**src/rtl/ibus2ocp_pf.sv**
```systemverilog
// Registered CPU instruction-bus to OCP read bridge with a one-entry sequential
// prefetch buffer; one OCP read outstanding at a time.
module ibus2ocp_pf #(
  parameter int ADDR_WIDTH  = 32,
  parameter int DATA_WIDTH  = 32,
  parameter bit PREFETCH_EN = 1'b1
) (
  input  logic                    clk,
  input  logic                    rst,
  input  logic [ADDR_WIDTH-1:0]   i_IAddr,
  input  logic                    i_IRdC,
  input  logic                    i_IFlush,
  output logic [DATA_WIDTH-1:0]   o_IData,
  output logic                    o_IRdy,
  output logic                    o_IErr,
  output logic [ADDR_WIDTH-1:0]   o_MAddr,
  output logic [2:0]              o_MCmd,
  output logic [DATA_WIDTH-1:0]   o_MData,
  output logic [DATA_WIDTH/8-1:0] o_MByteEn,
  input  logic                    i_SCmdAccept,
  input  logic [DATA_WIDTH-1:0]   i_SData,
  input  logic [1:0]              i_SResp
);

  // state   | meaning
  // IDLE    | waiting for a CPU fetch; buffer hits complete from here
  // CMD     | demand READ presented, waiting for SCmdAccept
  // RESP    | demand READ accepted, waiting for SResp
  // DONE    | o_IRdy high; decide whether to prefetch the next word
  // PF_CMD  | speculative READ presented, waiting for SCmdAccept
  // PF_RESP | speculative READ accepted, waiting for SResp
  typedef enum logic [2:0] {
    S_IDLE, S_CMD, S_RESP, S_DONE, S_PF_CMD, S_PF_RESP
  } state_t;

  localparam int                  BEN_WIDTH = DATA_WIDTH / 8;
  localparam logic [ADDR_WIDTH:0] STRIDE    = (ADDR_WIDTH + 1)'(BEN_WIDTH);
  localparam logic [2:0]          OCP_IDLE  = 3'b000;
  localparam logic [2:0]          OCP_READ  = 3'b010;

  state_t                  state_q;
  logic [ADDR_WIDTH-1:0]   maddr_q;
  logic [2:0]              mcmd_q;
  logic [DATA_WIDTH-1:0]   idata_q;
  logic                    irdy_q;
  logic                    ierr_q;
  logic                    buf_valid_q;
  logic [ADDR_WIDTH-1:0]   buf_addr_q;
  logic [DATA_WIDTH-1:0]   buf_data_q;
  logic                    last_dva_q;
  logic                    promoted_q;
  logic                    pf_flushed_q;

  logic [ADDR_WIDTH:0]     next_addr;
  logic                    resp_valid;
  logic                    resp_dva;
  logic                    buf_hit;
  logic                    pf_match;
  logic                    pf_take;

  // carry out of next_addr marks a prefetch that would wrap past the top
  assign next_addr  = {1'b0, maddr_q} + STRIDE;
  assign resp_valid = (i_SResp != 2'b00);
  assign resp_dva   = (i_SResp == 2'b01);
  assign buf_hit    = buf_valid_q && !i_IFlush && (i_IAddr == buf_addr_q);
  // a flushed prefetch may hold stale data, so it is never promoted
  assign pf_match   = i_IRdC && (i_IAddr == maddr_q) && !pf_flushed_q && !i_IFlush;
  assign pf_take    = promoted_q || pf_match;

  always_ff @(posedge clk or posedge rst) begin
    if (rst) begin
      state_q      <= S_IDLE;
      maddr_q      <= '0;
      mcmd_q       <= OCP_IDLE;
      idata_q      <= '0;
      irdy_q       <= 1'b0;
      ierr_q       <= 1'b0;
      buf_valid_q  <= 1'b0;
      buf_addr_q   <= '0;
      buf_data_q   <= '0;
      last_dva_q   <= 1'b0;
      promoted_q   <= 1'b0;
      pf_flushed_q <= 1'b0;
    end else begin
      irdy_q <= 1'b0;
      ierr_q <= 1'b0;
      case (state_q)
        S_IDLE: begin
          if (i_IRdC) begin
            if (buf_hit) begin
              idata_q     <= buf_data_q;
              irdy_q      <= 1'b1;
              buf_valid_q <= 1'b0;
              last_dva_q  <= 1'b0;
              state_q     <= S_DONE;
            end else begin
              maddr_q <= i_IAddr;
              mcmd_q  <= OCP_READ;
              state_q <= S_CMD;
            end
          end
        end
        S_CMD: begin
          if (i_SCmdAccept) begin
            mcmd_q  <= OCP_IDLE;
            state_q <= S_RESP;
          end
        end
        S_RESP: begin
          if (resp_valid) begin
            idata_q    <= i_SData;
            irdy_q     <= 1'b1;
            ierr_q     <= !resp_dva;
            last_dva_q <= resp_dva;
            state_q    <= S_DONE;
          end
        end
        S_DONE: begin
          if (PREFETCH_EN && last_dva_q && !next_addr[ADDR_WIDTH]) begin
            maddr_q      <= next_addr[ADDR_WIDTH-1:0];
            mcmd_q       <= OCP_READ;
            promoted_q   <= 1'b0;
            pf_flushed_q <= 1'b0;
            state_q      <= S_PF_CMD;
          end else begin
            state_q <= S_IDLE;
          end
        end
        S_PF_CMD: begin
          if (pf_match) promoted_q <= 1'b1;
          if (i_SCmdAccept) begin
            mcmd_q  <= OCP_IDLE;
            state_q <= S_PF_RESP;
          end
        end
        S_PF_RESP: begin
          if (resp_valid) begin
            if (pf_take) begin
              idata_q    <= i_SData;
              irdy_q     <= 1'b1;
              ierr_q     <= !resp_dva;
              last_dva_q <= resp_dva;
              state_q    <= S_DONE;
            end else begin
              if (resp_dva && !pf_flushed_q && !i_IFlush) begin
                buf_valid_q <= 1'b1;
                buf_addr_q  <= maddr_q;
                buf_data_q  <= i_SData;
              end
              state_q <= S_IDLE;
            end
          end else if (pf_match) begin
            promoted_q <= 1'b1;
          end
        end
        default: state_q <= S_IDLE;
      endcase
      if (i_IFlush) begin
        buf_valid_q <= 1'b0;
        if (state_q == S_PF_CMD || state_q == S_PF_RESP) pf_flushed_q <= 1'b1;
      end
    end
  end

  assign o_IData   = idata_q;
  assign o_IRdy    = irdy_q;
  assign o_IErr    = ierr_q;
  assign o_MAddr   = maddr_q;
  assign o_MCmd    = mcmd_q;
  assign o_MData   = '0;
  assign o_MByteEn = '1;

endmodule

```
**config.mk**
```make
export PLATFORM = ihp-sg13g2
export DESIGN_NAME = ibus2ocp_pf
export DESIGN_NICKNAME = d
export VERILOG_FILES = /design/src/rtl/ibus2ocp_pf.sv
export SDC_FILE = /design/constraint.sdc
export NUM_CORES = 1
export LEC_CHECK = 0
export BUFFER_PORTS_ARGS = -buffer_cell sg13g2_buf_2
export CORE_AREA = 18 18 218 221
export CTS_BUF_LIST = sg13g2_buf_2
export DETAILED_ROUTE_END_ITERATION = 16
export DIE_AREA = 0 0 236 239
export HOLD_SLACK_MARGIN = 0.02
export PLACE_DENSITY = 0.58
export SLEW_MARGIN = 20
export SYNTH_ARGS = -nofsm -noshare
export SYNTH_HDL_FRONTEND = slang
export SYNTH_SLANG_ARGS = --single-unit
```
**constraint.sdc**
```tcl
create_clock -name clk -period 6.9 [get_ports clk]
set_clock_uncertainty 0.15 [all_clocks]
set_input_delay 1.38 -clock clk [delete_from_list [all_inputs] [get_ports clk]]
set_output_delay 1.38 -clock clk [all_outputs]
set_load 0.02 [all_outputs]
```
# ---- Yosys cells after proc, flatten, opt, wreduce, memory -nomap -nowiden
# Cells that the tools add are included.
dict set report op_classes {
  n_mux 53
  bitwise_logic 1
  n_eq_ne 24
  add_sub_neg 1
  reduce_logical 29
}
# cell n
set ops {}
lappend ops {{two-way mux 32 bit} 8}
lappend ops {{one-hot mux 32 bit (3 select lines)} 1}
lappend ops {{== test 32 bit} 2}
lappend ops {{one-hot mux 32 bit (2 select lines)} 1}
lappend ops {{adder 32 x 3 -> 33 bit (second input constant)} 1}
lappend ops {{two-way mux 3 bit} 10}
lappend ops {{two-way mux 1 bit} 24}
lappend ops {{inequality test 2 bit (second input constant)} 10}
lappend ops {{one-hot mux 3 bit (6 select lines)} 1}
lappend ops {{inequality test 3 bit (second input constant)} 5}
lappend ops {{AND reduction 6 bit} 2}
lappend ops {{nonzero test 3 bit} 4}
lappend ops {{AND reduction 5 bit} 2}
lappend ops {{one-hot mux 1 bit (3 select lines)} 3}
lappend ops {{one-hot mux 3 bit (3 select lines)} 1}
lappend ops {{logical AND 1 bit} 8}
lappend ops {{AND reduction 4 bit} 2}
lappend ops {{== test 3 x 2 -> 1 bit (second input constant)} 2}
lappend ops {{== test 3 bit (second input constant)} 2}
lappend ops {{zero test 1 bit} 4}
lappend ops {{two-way mux 2 bit} 2}
lappend ops {{one-hot mux 1 bit (2 select lines)} 2}
lappend ops {{nonzero test 2 bit} 2}
lappend ops {{== test 3 x 1 -> 1 bit (second input constant)} 1}
lappend ops {{7 further kinds} 8}
dict set report totals {
  out_inout_bits 105
  regBits 140
  wordCells 120
  inputBits 71
}

# ---- Logic depth before layout (Yosys ltp)
# Gate-level depths: netlist of run 1.
dict set report depth {
  depth_word 9
  depth_mapped 11
  ltp_nobuf 7
}

# ---- Least setup slack after synthesis of run 1
# OpenSTA, ideal clock, no wires.
dict set report synth_timing {
  kind {in2reg}
  startpoint {input i_IAddr[1]}
  endpoint {register idata_q[0], in the netlist o_IData[0]}
  path_stages 9
  t_required_ps 6631
  setup_slack_ps 4175
  setup_time_ps 119
  t_arrival_ps 2456
  n_path_buf 2
  cell_sequence {nor2b_1 -> nor4_1 -> nand4_1 -> nor4_1 -> nor2b_1 -> o21ai_1 -> buf_4 -> buf_8 -> mux2_1}
}
dict set report synth_between {
  elab_chain_len 7
  word_cells_on_any_way 10
  cone_classes {eq/ne: 4; reduce/logical: 6}
}
# element line_no
set synth_rtl {}
lappend synth_rtl {{start, declared} 10} ;# input logic [ADDR_WIDTH-1:0] i_IAddr,
lappend synth_rtl {{== test 32 bit} 67} ;# assign pf_match = i_IRdC && (i_IAddr == maddr_q) && !pf_flushed_q && !i_IFlush;
lappend synth_rtl {{logical AND 1 bit (3 in series)} 67}
lappend synth_rtl {{logical OR 1 bit} 68} ;# assign pf_take = promoted_q || pf_match;
lappend synth_rtl {{inequality test 2 bit (no source line)} -}
lappend synth_rtl {{AND reduction 6 bit (no source line) *} -}
lappend synth_rtl {{end signal, assigned} 91} ;# idata_q <= buf_data_q;
lappend synth_rtl {{end signal, assigned} 111} ;# idata_q <= i_SData;
lappend synth_rtl {{end signal, assigned} 139} ;# idata_q <= i_SData;
lappend synth_rtl {{end, declared} 44} ;# logic [DATA_WIDTH-1:0] idata_q;
# Mark *: on every way between the ends. The rest lies on a longest branch, timed or not.
# A chain may end at the register's enable or synchronous reset.

# ---- Worst setup path after layout of run 1
dict set report layout_timing {
  startpoint {input i_IAddr[23]}
  endpoint {register buf_addr_q[8]}
}
dict set report layout_between {
  elab_chain_len 7
}
# element line_no
set layout_rtl {}
lappend layout_rtl {{== test 32 bit} 67}
lappend layout_rtl {{logical AND 1 bit (3 in series)} 67}
lappend layout_rtl {{logical OR 1 bit} 68}
lappend layout_rtl {{NOT 1 bit (no source line)} -}
lappend layout_rtl {{AND reduction 4 bit (no source line)} -}
lappend layout_rtl {{end signal, assigned} 147} ;# buf_addr_q <= maddr_q;
lappend layout_rtl {{end, declared} 48} ;# logic [ADDR_WIDTH-1:0] buf_addr_q;
# Every way passes these cells.

==> flow_summary.ini, run 1 <==
[status]
run_status = finished, violations left
violations = max-fanout violations

[clocking]
root_buffer = buf_2
path_clk_slew_ns = 0.06
clock_latency_ns = 0.43
cts_tree = done
cts_made_buffers = 49
h-tree-depth = 5
cts_hold_buf = 0
cts-resized-gates = 0
cts_setup_buffers = 0
clock-sinks = 138
clk_path_buf_depth = 3

[detailed_routing]
wl_mm = 30.6
firstDrtPassIters = 4
first_iter_violations = 286
route.detailed.drc = 0
via_count = 5939
ant_nets = 0
via_per_inst = 6.13
wl_per_cell_um = 31.5

[timing]
drv_slew = 0
slew-limit-headroom = 0.787
worst_slew_pin_slew_ns = 0.534
fin_setup_tns_ns = 0
finalSetupViolCount = 0
period_share = 0.516
drv_fanout = 1
finalCriticalPeriod_ns = 3.56
rsz0062_at_grt = false
hold_violations = 0
max_clock_freq_mhz = 281

[finish]
drive_above_1_share = 0.197
antennaDiodeCount = 0
multi_input_area_um2 = 5970
fin_nets = 1032
syn2layout_area_growth_pct = 11.2
fillers = 2547
seqCellArea_um2 = 6760
postLayoutCoreUtil = 0.385

[hold_path]
min_path_type = reg2reg
min_from = buf_addr_q[3]$_DFFE_PP0P_

[place]
io_buffers = 137
post-dp-hpwl_mm = 24.0
gp_congestion = 0.533

[yosys]
synthCells = 762
yosysWarnings = 1
ys_ff_latch = 138
synth.largest_area_cell = dfrbpq_1
synth_area_leaders = dfrbpq_1, mux2_1, o21ai_1, xnor2_1, xor2_1
synth_cell_type_count = 36
syn_area_per_cell_um2 = 18.2
seq_area_frac_synth = 0.488
synth_top_cell_area_share = 0.488
syn_area_um2 = 13800

[critical_path]
worstPathArrival_ns = 3.73
worstPathRequired_ns = 7.06
start_kind = input port
worstSetupPathType = in2reg
cp_max_fo = 8
crit_path_start = i_IAddr[23]
cp-end-kind = flip-flop
reg2reg_from = o_MAddr[23]$_DFFE_PP0P_

[floorplan]
die_h_um = 239
dieArea_um2 = 56400
ios = 176
num_rows = 53
core_um2 = 40000
die_w_um = 236
taps = 0
start_util = 0.346

[power]
p_per_area_nw_per_um2 = 183
peakVddDrop_v = 0.00155
power_leakage_nw = 1600
finalPower_mw = 2.82

[run]
cap_violations = 0

[global_route]
grt_max_degree = 17
grt-ovfl-total = 0
grt_first_pass_wirelength_mm = 45.3
grt_usage = 0.0701
antenna_found_initial = 0
grt_pass1_vias = 6363
registers in the layout, summed over array words and instances, names as in the netlist, 3 cells and up:
name	count
buf_addr_q	32
buf_data_q	32
o_MAddr	32
o_IData	32
state_q	3
where the power goes:
| part | switching (mW) | internal, mW |
|---|---|---|
| logic | 0.490 | 0.400 |
| registers | 0.152 | 1.42 |
| clock network | 0.209 | 0.144 |
| total | 0.852 | 1.96 |
area by class of cell:
type,instances,share of cell area
Clock inverter,10,0.00354
Tie cell,38,0.0179
Inverter,29,0.0103
Multi-Input combinational cell,500,0.388
Timing Repair Buffer,205,0.113
Clock buffer,49,0.0289
Sequential cell,138,0.439
routing by layer:
metal,global-route usage,share of wire,routed length [um]
Metal2,0.156,0.49,15000
Metal3,0.126,0.50,15100
Metal4,0,0.013,385
Metal5,0,0,0
metrics by stage:
stage / setup WS (ns) / instances / hold WS [ns] / area [um^2]
4_1_cts: 3.36 / 969 / 0.149 / 15400
5_1_grt: 3.15 / 969 / 0.164 / 15400
3_5_place_dp: 2.91 / 910 / 0.134 / 14900
6_report: 3.34 / 969 / 0.147 / 15400
2_1_floorplan: 2.81 / 798 / 0.120 / 14100
3_3_place_gp: 2.88 / 910 / 0.130 / 14900
worst paths after layout:
path	to	slack (ns)	depth (start not counted)
min in group asynchronous	o_IData[19]$_DFFE_PP0P_	1.06	2
max in group asynchronous	o_MAddr[15]$_DFFE_PP0P_	4.32	7
min	buf_addr_q[3]$_DFFE_PP0P_	0.15	2
min reg2reg	buf_addr_q[3]$_DFFE_PP0P_	0.15	2
max reg2reg	buf_addr_q[8]$_DFFE_PP0P_	4.05	10
max	buf_addr_q[8]$_DFFE_PP0P_	3.34	11
kinds of logic (layout without fill, tap and decap cells):
family          count (synthesis)  after routing  share of synthesized area
buf+inv                       122            293                     0.0796
compound gates                127            127                     0.0879
flops                         138            138                      0.488
xor+xnor                       61             61                     0.0640
other cells                     2             38                    0.00105
simple gates                  198            198                      0.130
mux                           114            114                      0.149
layout by cell type (no fill, tap or decap), types with 5 or more instances in the layout:
cell type / count
o21ai_1: 71
mux2_1: 114
tielo: 34
dfrbpq_1: 138
xnor2_1: 31
buf_1: 68
nor2b_1: 11
nand4_1: 18
and2_1: 14
nand2b_1: 8
nor2_1: 39
buf_2: 186
nor4_1: 19
nand2_1: 38
a21oi_1: 29
a22oi_1: 19
or2_1: 5
nand3_1: 17
xor2_1: 30
nor3_1: 14
inv_1: 39
a21o_1: 7
worst max-delay path, cell delays in order:
cell	delay, ns
buf_2	0.08
xnor2_1	0.19
nand4_1	0.31
nor4_1	0.20
nand3_1	0.25
nand3_1	0.21
buf_1	0.20
buf_1	0.23
buf_1	0.21
buf_1	0.25
mux2_1	0.20
Yosys cell counts (all sizes together):
master,instances
dfrbpq,138
mux2,114
buf,93
o21ai,71
nor2,40
nand2,39
xnor2,31
xor2,30
a21oi,29
inv,29
nor4,20
a22oi,19
nand4,18
nand3,17
nor3,15
and2,14
nor2b,11
nand2b,8
a21o,7
or2,5
and3,3
and4,3
nand3b,2
or3,2
a221oi,1
or4,1
tiehi,1
tielo,1
No activity file was read; power rests on OpenSTA's default activity.
==> inputs of run 2 (changes only) <==
Settings changed: PLACE_DENSITY 0.58 to 0.6.
Clock period 6.9 ns to 2.9 ns, I/O delays scaled along.
==> flow_summary.ini, run 2 (synthesis results as in run 1) <==
[clocking]
clock-sinks = 138
h-tree-depth = 5
cts_hold_buf = 0
clock_latency_ns = 0.43
clk_path_buf_depth = 3
cts_made_buffers = 49
root_buffer = buf_2
path_clk_slew_ns = 0.05
cts_setup_buffers = 0
cts-resized-gates = 0
cts_tree = done

[critical_path]
cp-end-kind = flip-flop
reg2reg_from = o_MAddr[2]$_DFFE_PP0P_
worst-path-buf-inv = 3
cp_max_fo = 8
slowest_delay_ns = 0.32
worstPathArrival_ns = 2.35
worstSetupPathType = reg2reg
start_kind = flip-flop
cp_slowest_cell = nor4_2
cpMostUsedCell = buf_1
worstPathCellList = buf_1 -> nand4_1 -> buf_1 -> nor4_2 -> nand4_1 -> and3_2 -> and2_1 -> buf_1 -> nand2_1 -> a22oi_1
cpLargestDelayFamily = simple AND/OR/NAND/NOR gates
crit_path_start = o_MAddr[2]$_DFFE_PP0P_
worstPathRequired_ns = 3.04

[timing]
period_share = 0.760
fin_setup_tns_ns = 0
finalSetupViolCount = 0
max_clock_freq_mhz = 453
drv_fanout = 1
worst_slew_pin_slew_ns = 0.533
finalCriticalPeriod_ns = 2.21
slew-limit-headroom = 0.787
drv_slew = 0
hold_violations = 0
rsz0062_at_grt = false

[floorplan]
die_w_um = 236
taps = 0
ios = 176
num_rows = 53
start_util = 0.346
core_um2 = 40000
dieArea_um2 = 56400
die_h_um = 239

[global_route]
antenna_found_initial = 0
grt_max_degree = 17
grt-ovfl-total = 0
grt_pass1_vias = 6400
grt_first_pass_wirelength_mm = 46.2
grt_usage = 0.0716

[finish]
layout_common_cells = buf_2, dfrbpq_1, mux2_1
fillers = 2531
final_common_cell = buf_2
antennaDiodeCount = 0
syn2layout_area_growth_pct = 11.8
fin_nets = 1040
drive_above_1_share = 0.208

[place]
io_buffers = 137
gp_congestion = 0.528
post-dp-hpwl_mm = 24.9

[run]
cap_violations = 0

[power]
finalPower_mw = 6.71
power_leakage_nw = 1600
p_per_area_nw_per_um2 = 433
peakVddDrop_v = 0.00561

[detailed_routing]
via_per_inst = 6.11
ant_nets = 0
firstDrtPassIters = 4
route.detailed.drc = 0
first_iter_violations = 264
wl_mm = 31.1
wl_per_cell_um = 31.9
via_count = 5966

[status]
violations = max-fanout violations
run_status = finished, violations left

[hold_path]
min_path_type = reg2reg
min_from = o_MCmd[1]$_DFFE_PP0P_
## run 2: cell types whose count changed in the layout (fill, tap and decap cells not counted), sizes merged
| cell | before | now |
|---|---|---|
| buf | 254 | 262 |
## run 2: report_power, final
group	internal, mW	total [mW]	switching (mW)
registers	3.38	3.74	0.365
logic	0.955	2.14	1.18
clock network	0.342	0.830	0.486
## run 2: cell type report
class / instances / area, um^2 / share of cell area
Multi-Input combinational cell: 500 / 5970 / 0.385
Tie cell: 38 / 276 / 0.0178
Clock inverter: 10 / 54.4 / 0.00352
Inverter: 29 / 160 / 0.0103
Sequential cell: 138 / 6760 / 0.437
Timing Repair Buffer: 213 / 1820 / 0.118
Clock buffer: 49 / 445 / 0.0287
## run 2: final timing paths
| path | cells after the start | slack, ns | to |
|---|---|---|---|
| setup reg to reg | 10 | 0.69 | o_MAddr[18]$_DFFE_PP0P_ |
| hold / removal | 2 | 0.15 | o_MCmd[1]$_DFFE_PP0P_ |
| hold reg to reg | 2 | 0.15 | o_MCmd[1]$_DFFE_PP0P_ |
| setup / recovery | 10 | 0.69 | o_MAddr[18]$_DFFE_PP0P_ |
| max in group asynchronous | 5 | 1.57 | buf_addr_q[24]$_DFFE_PP0P_ |
| min in group asynchronous | 2 | 0.30 | o_IData[14]$_DFFE_PP0P_ |
## run 2: worst min-delay path, delay by kind of cell (launching register included)
kind | cells | cell delay, ns
AOI/OAI and AO/OA | 2 | 0.08
DFF | 1 | 0.19
## run 2: metrics by stage
stage               setup slack, ns  cells  hold slack, ns  instance area [um^2]   util
floorplan                     0.758    798           0.120                 14100      -
global placement              0.384    918           0.131                 15000  0.375
detailed placement            0.371    918           0.135                 15000  0.375
CTS                           0.668    977           0.128                 15500  0.387
global route                  0.443    977          0.0806                 15500  0.387
finish                        0.695    977           0.147                 15500  0.387
## run 2: routing by layer
layer / GRT usage / vias up / routed length [um]
Metal1: - / 3091 / -
Metal2: 0.162 / 2780 / 15400
Metal3: 0.126 / 95 / 15000
Metal4: 0.00151 / 0 / 687
Metal5: 0 / - / 0
==> inputs of run 3 (changes only) <==
Clock period 2.9 ns to 1.8 ns, I/O delays scaled along.
==> flow_summary.ini, run 3 (synthesis results as in run 1) <==
[detailed_routing]
via_count = 6504
wl_mm = 32.8
ant_nets = 0
via_per_inst = 5.60
wl_per_cell_um = 28.2
firstDrtPassIters = 4
first_iter_violations = 316
route.detailed.drc = 0

[place]
gp_congestion = 0.521
io_buffers = 137
dp_cells = 1034
dpl_worst_slack_ns = -0.238
post-dp-hpwl_mm = 25.9
post_dp_cell_area_um2 = 16200

[critical_path]
cp-end-kind = flip-flop
worstPathArrival_ns = 1.93
cpMostUsedCell = buf_8
worstPathRequired_ns = 1.96
r2r_setup_slack_ns = 0.02
worstSetupPathType = reg2reg
slowest_delay_ns = 0.21
cp_slowest_cell = dfrbpq_1
timing.rr.end = o_IData[21]$_DFFE_PP0P_
cp_max_fo = 8
cpLargestDelayFamily = simple AND/OR/NAND/NOR gates
worst-path-buf-inv = 3
worstPathCellList = xor2_1 -> nor4_1 -> buf_2 -> nand3_1 -> nor4_2 -> nor2b_2 -> o21ai_1 -> buf_8 -> buf_8 -> mux2_1
reg2reg_from = buf_addr_q[22]$_DFFE_PP0P_
r2r_cells = 10
start_kind = flip-flop

[hold_path]
min_path_type = in2reg
min_from = i_IAddr[17]
hold_path_end = o_MAddr[17]$_DFFE_PP0P_
min_path_cells = 4

[timing]
slew-limit-headroom = 0.897
max_clock_freq_mhz = 563
drv_slew = 0
finalCriticalPeriod_ns = 1.78
worst_slew_pin_slew_ns = 0.257
setup_ws_ns = 0.0245
rsz0062_at_grt = true
period_share = 0.986
drv_fanout = 1
finalSetupViolCount = 0
hold_violations = 0
fin_setup_tns_ns = 0

[clocking]
clock_latency_ns = 0.44
path_clk_slew_ns = 0.06
cts_tree = done
cts_made_buffers = 49
root_buffer = buf_2
h-tree-depth = 5
clock-sinks = 138
clk_path_buf_depth = 3

[power]
intPower_mw = 8.19
pwr-share-seq = 0.505
power_switching_share = 0.297
finalPower_mw = 11.7
power_leakage_nw = 1480
comb_power_share = 0.381
peakVddDrop_v = 0.00979
clkPwrFrac = 0.114
p_per_area_nw_per_um2 = 641
netSwitchingPower_mw = 3.46

[finish]
final_common_cell = buf_2
antennaDiodeCount = 0
fin_nets = 1225
drive_above_1_share = 0.245
syn2layout_area_growth_pct = 31.3
fillers = 2364
multi_input_area_um2 = 6090
final_area_um2 = 18200
layout_common_cells = buf_2, buf_1, dfrbpq_1
layout.cells.non_filler = 1162
seqCellArea_um2 = 6770

[global_route]
grt-ovfl-total = 0
grt_usage = 0.0747
grt_first_pass_wirelength_mm = 48.2
grt_max_degree = 17
antenna_found_initial = 0
grt_pass1_vias = 6820

[floorplan]
num_rows = 53
taps = 0
dieArea_um2 = 56400
start_util = 0.346
die_h_um = 239
ios = 176
core_um2 = 40000
die_w_um = 236

[status]
run_status = finished, violations left
violations = max-fanout violations

[run]
cap_violations = 0
## run 3: changes by cell type in the layout (fill, tap and decap cells not counted), sizes merged
cell	change
buf	+144
dlygate4sd3	+41
## run 3: worst max path at each step
stage	start	end	depth (start not counted)
after floorplan	i_IAddr[1]	o_IData[0]$_DFFE_PP0P_	9
after global placement	i_IFlush	o_IData[27]$_DFFE_PP0P_	10
after detailed placement	i_IAddr[23]	o_IData[9]$_DFFE_PP0P_	11
after CTS	o_MAddr[13]$_DFFE_PP0P_	o_MCmd[1]$_DFFE_PP0P_	13
after global routing	o_MAddr[11]$_DFFE_PP0P_	buf_addr_q[9]$_DFFE_PP0P_	11
final	buf_addr_q[22]$_DFFE_PP0P_	o_IData[21]$_DFFE_PP0P_	10
## run 3: power groups by stage
stage               clock network, mW  logic (mW)  registers, mW
floorplan                           0        2.28           6.22
global placement                    0        3.96           5.93
detailed placement                  0        3.99           5.94
CTS                              1.35        4.06           5.88
global route                     1.49        4.79           5.95
finish                           1.33        4.44           5.88
## run 3: what timing repair did
| action | CTS | global route |
|---|---|---|
| hold buffers | 36 | 5 |
| resized for setup | 6 | 64 |
| setup buffers | 7 | 24 |
| endpoints found under the hold margin | 37 | 5 |
| setup endpoints to repair | 58 | 124 |
| pin swaps | 5 | 35 |
## run 3: per-stage QoR
| step | util | hold WS (ns) |
|---|---|---|
| 4_1_cts | 0.434 | 0.0203 |
| 2_1_floorplan | - | 0.120 |
| 5_1_grt | 0.454 | 0.0102 |
| 3_5_place_dp | 0.405 | 0.128 |
| 6_report | 0.454 | 0.0724 |
| 3_3_place_gp | 0.405 | 0.130 |
## run 3: metal layers
layer / GRT usage / share of wire / wire [um] / vias up
Metal1: - / - / - / 3464
Metal5: 0 / 0.0014 / 46 / -
Metal4: 0.00590 / 0.029 / 951 / 3
Metal2: 0.169 / 0.51 / 16700 / 2934
Metal3: 0.127 / 0.46 / 15100 / 103
## run 3: worst min-delay path, cell delays in order
cell	delay, ns
buf_2	0.07
buf_1	0.07
a21oi_1	0.07
o21ai_1	0.06
## run 3: cell type report
cell class	count	share of cell area
Timing Repair Buffer	398	0.240
Clock inverter	10	0.00300
Tie cell	38	0.0152
Multi-Input combinational cell	500	0.335
Sequential cell	138	0.373
Clock buffer	49	0.0245
Inverter	29	0.00899
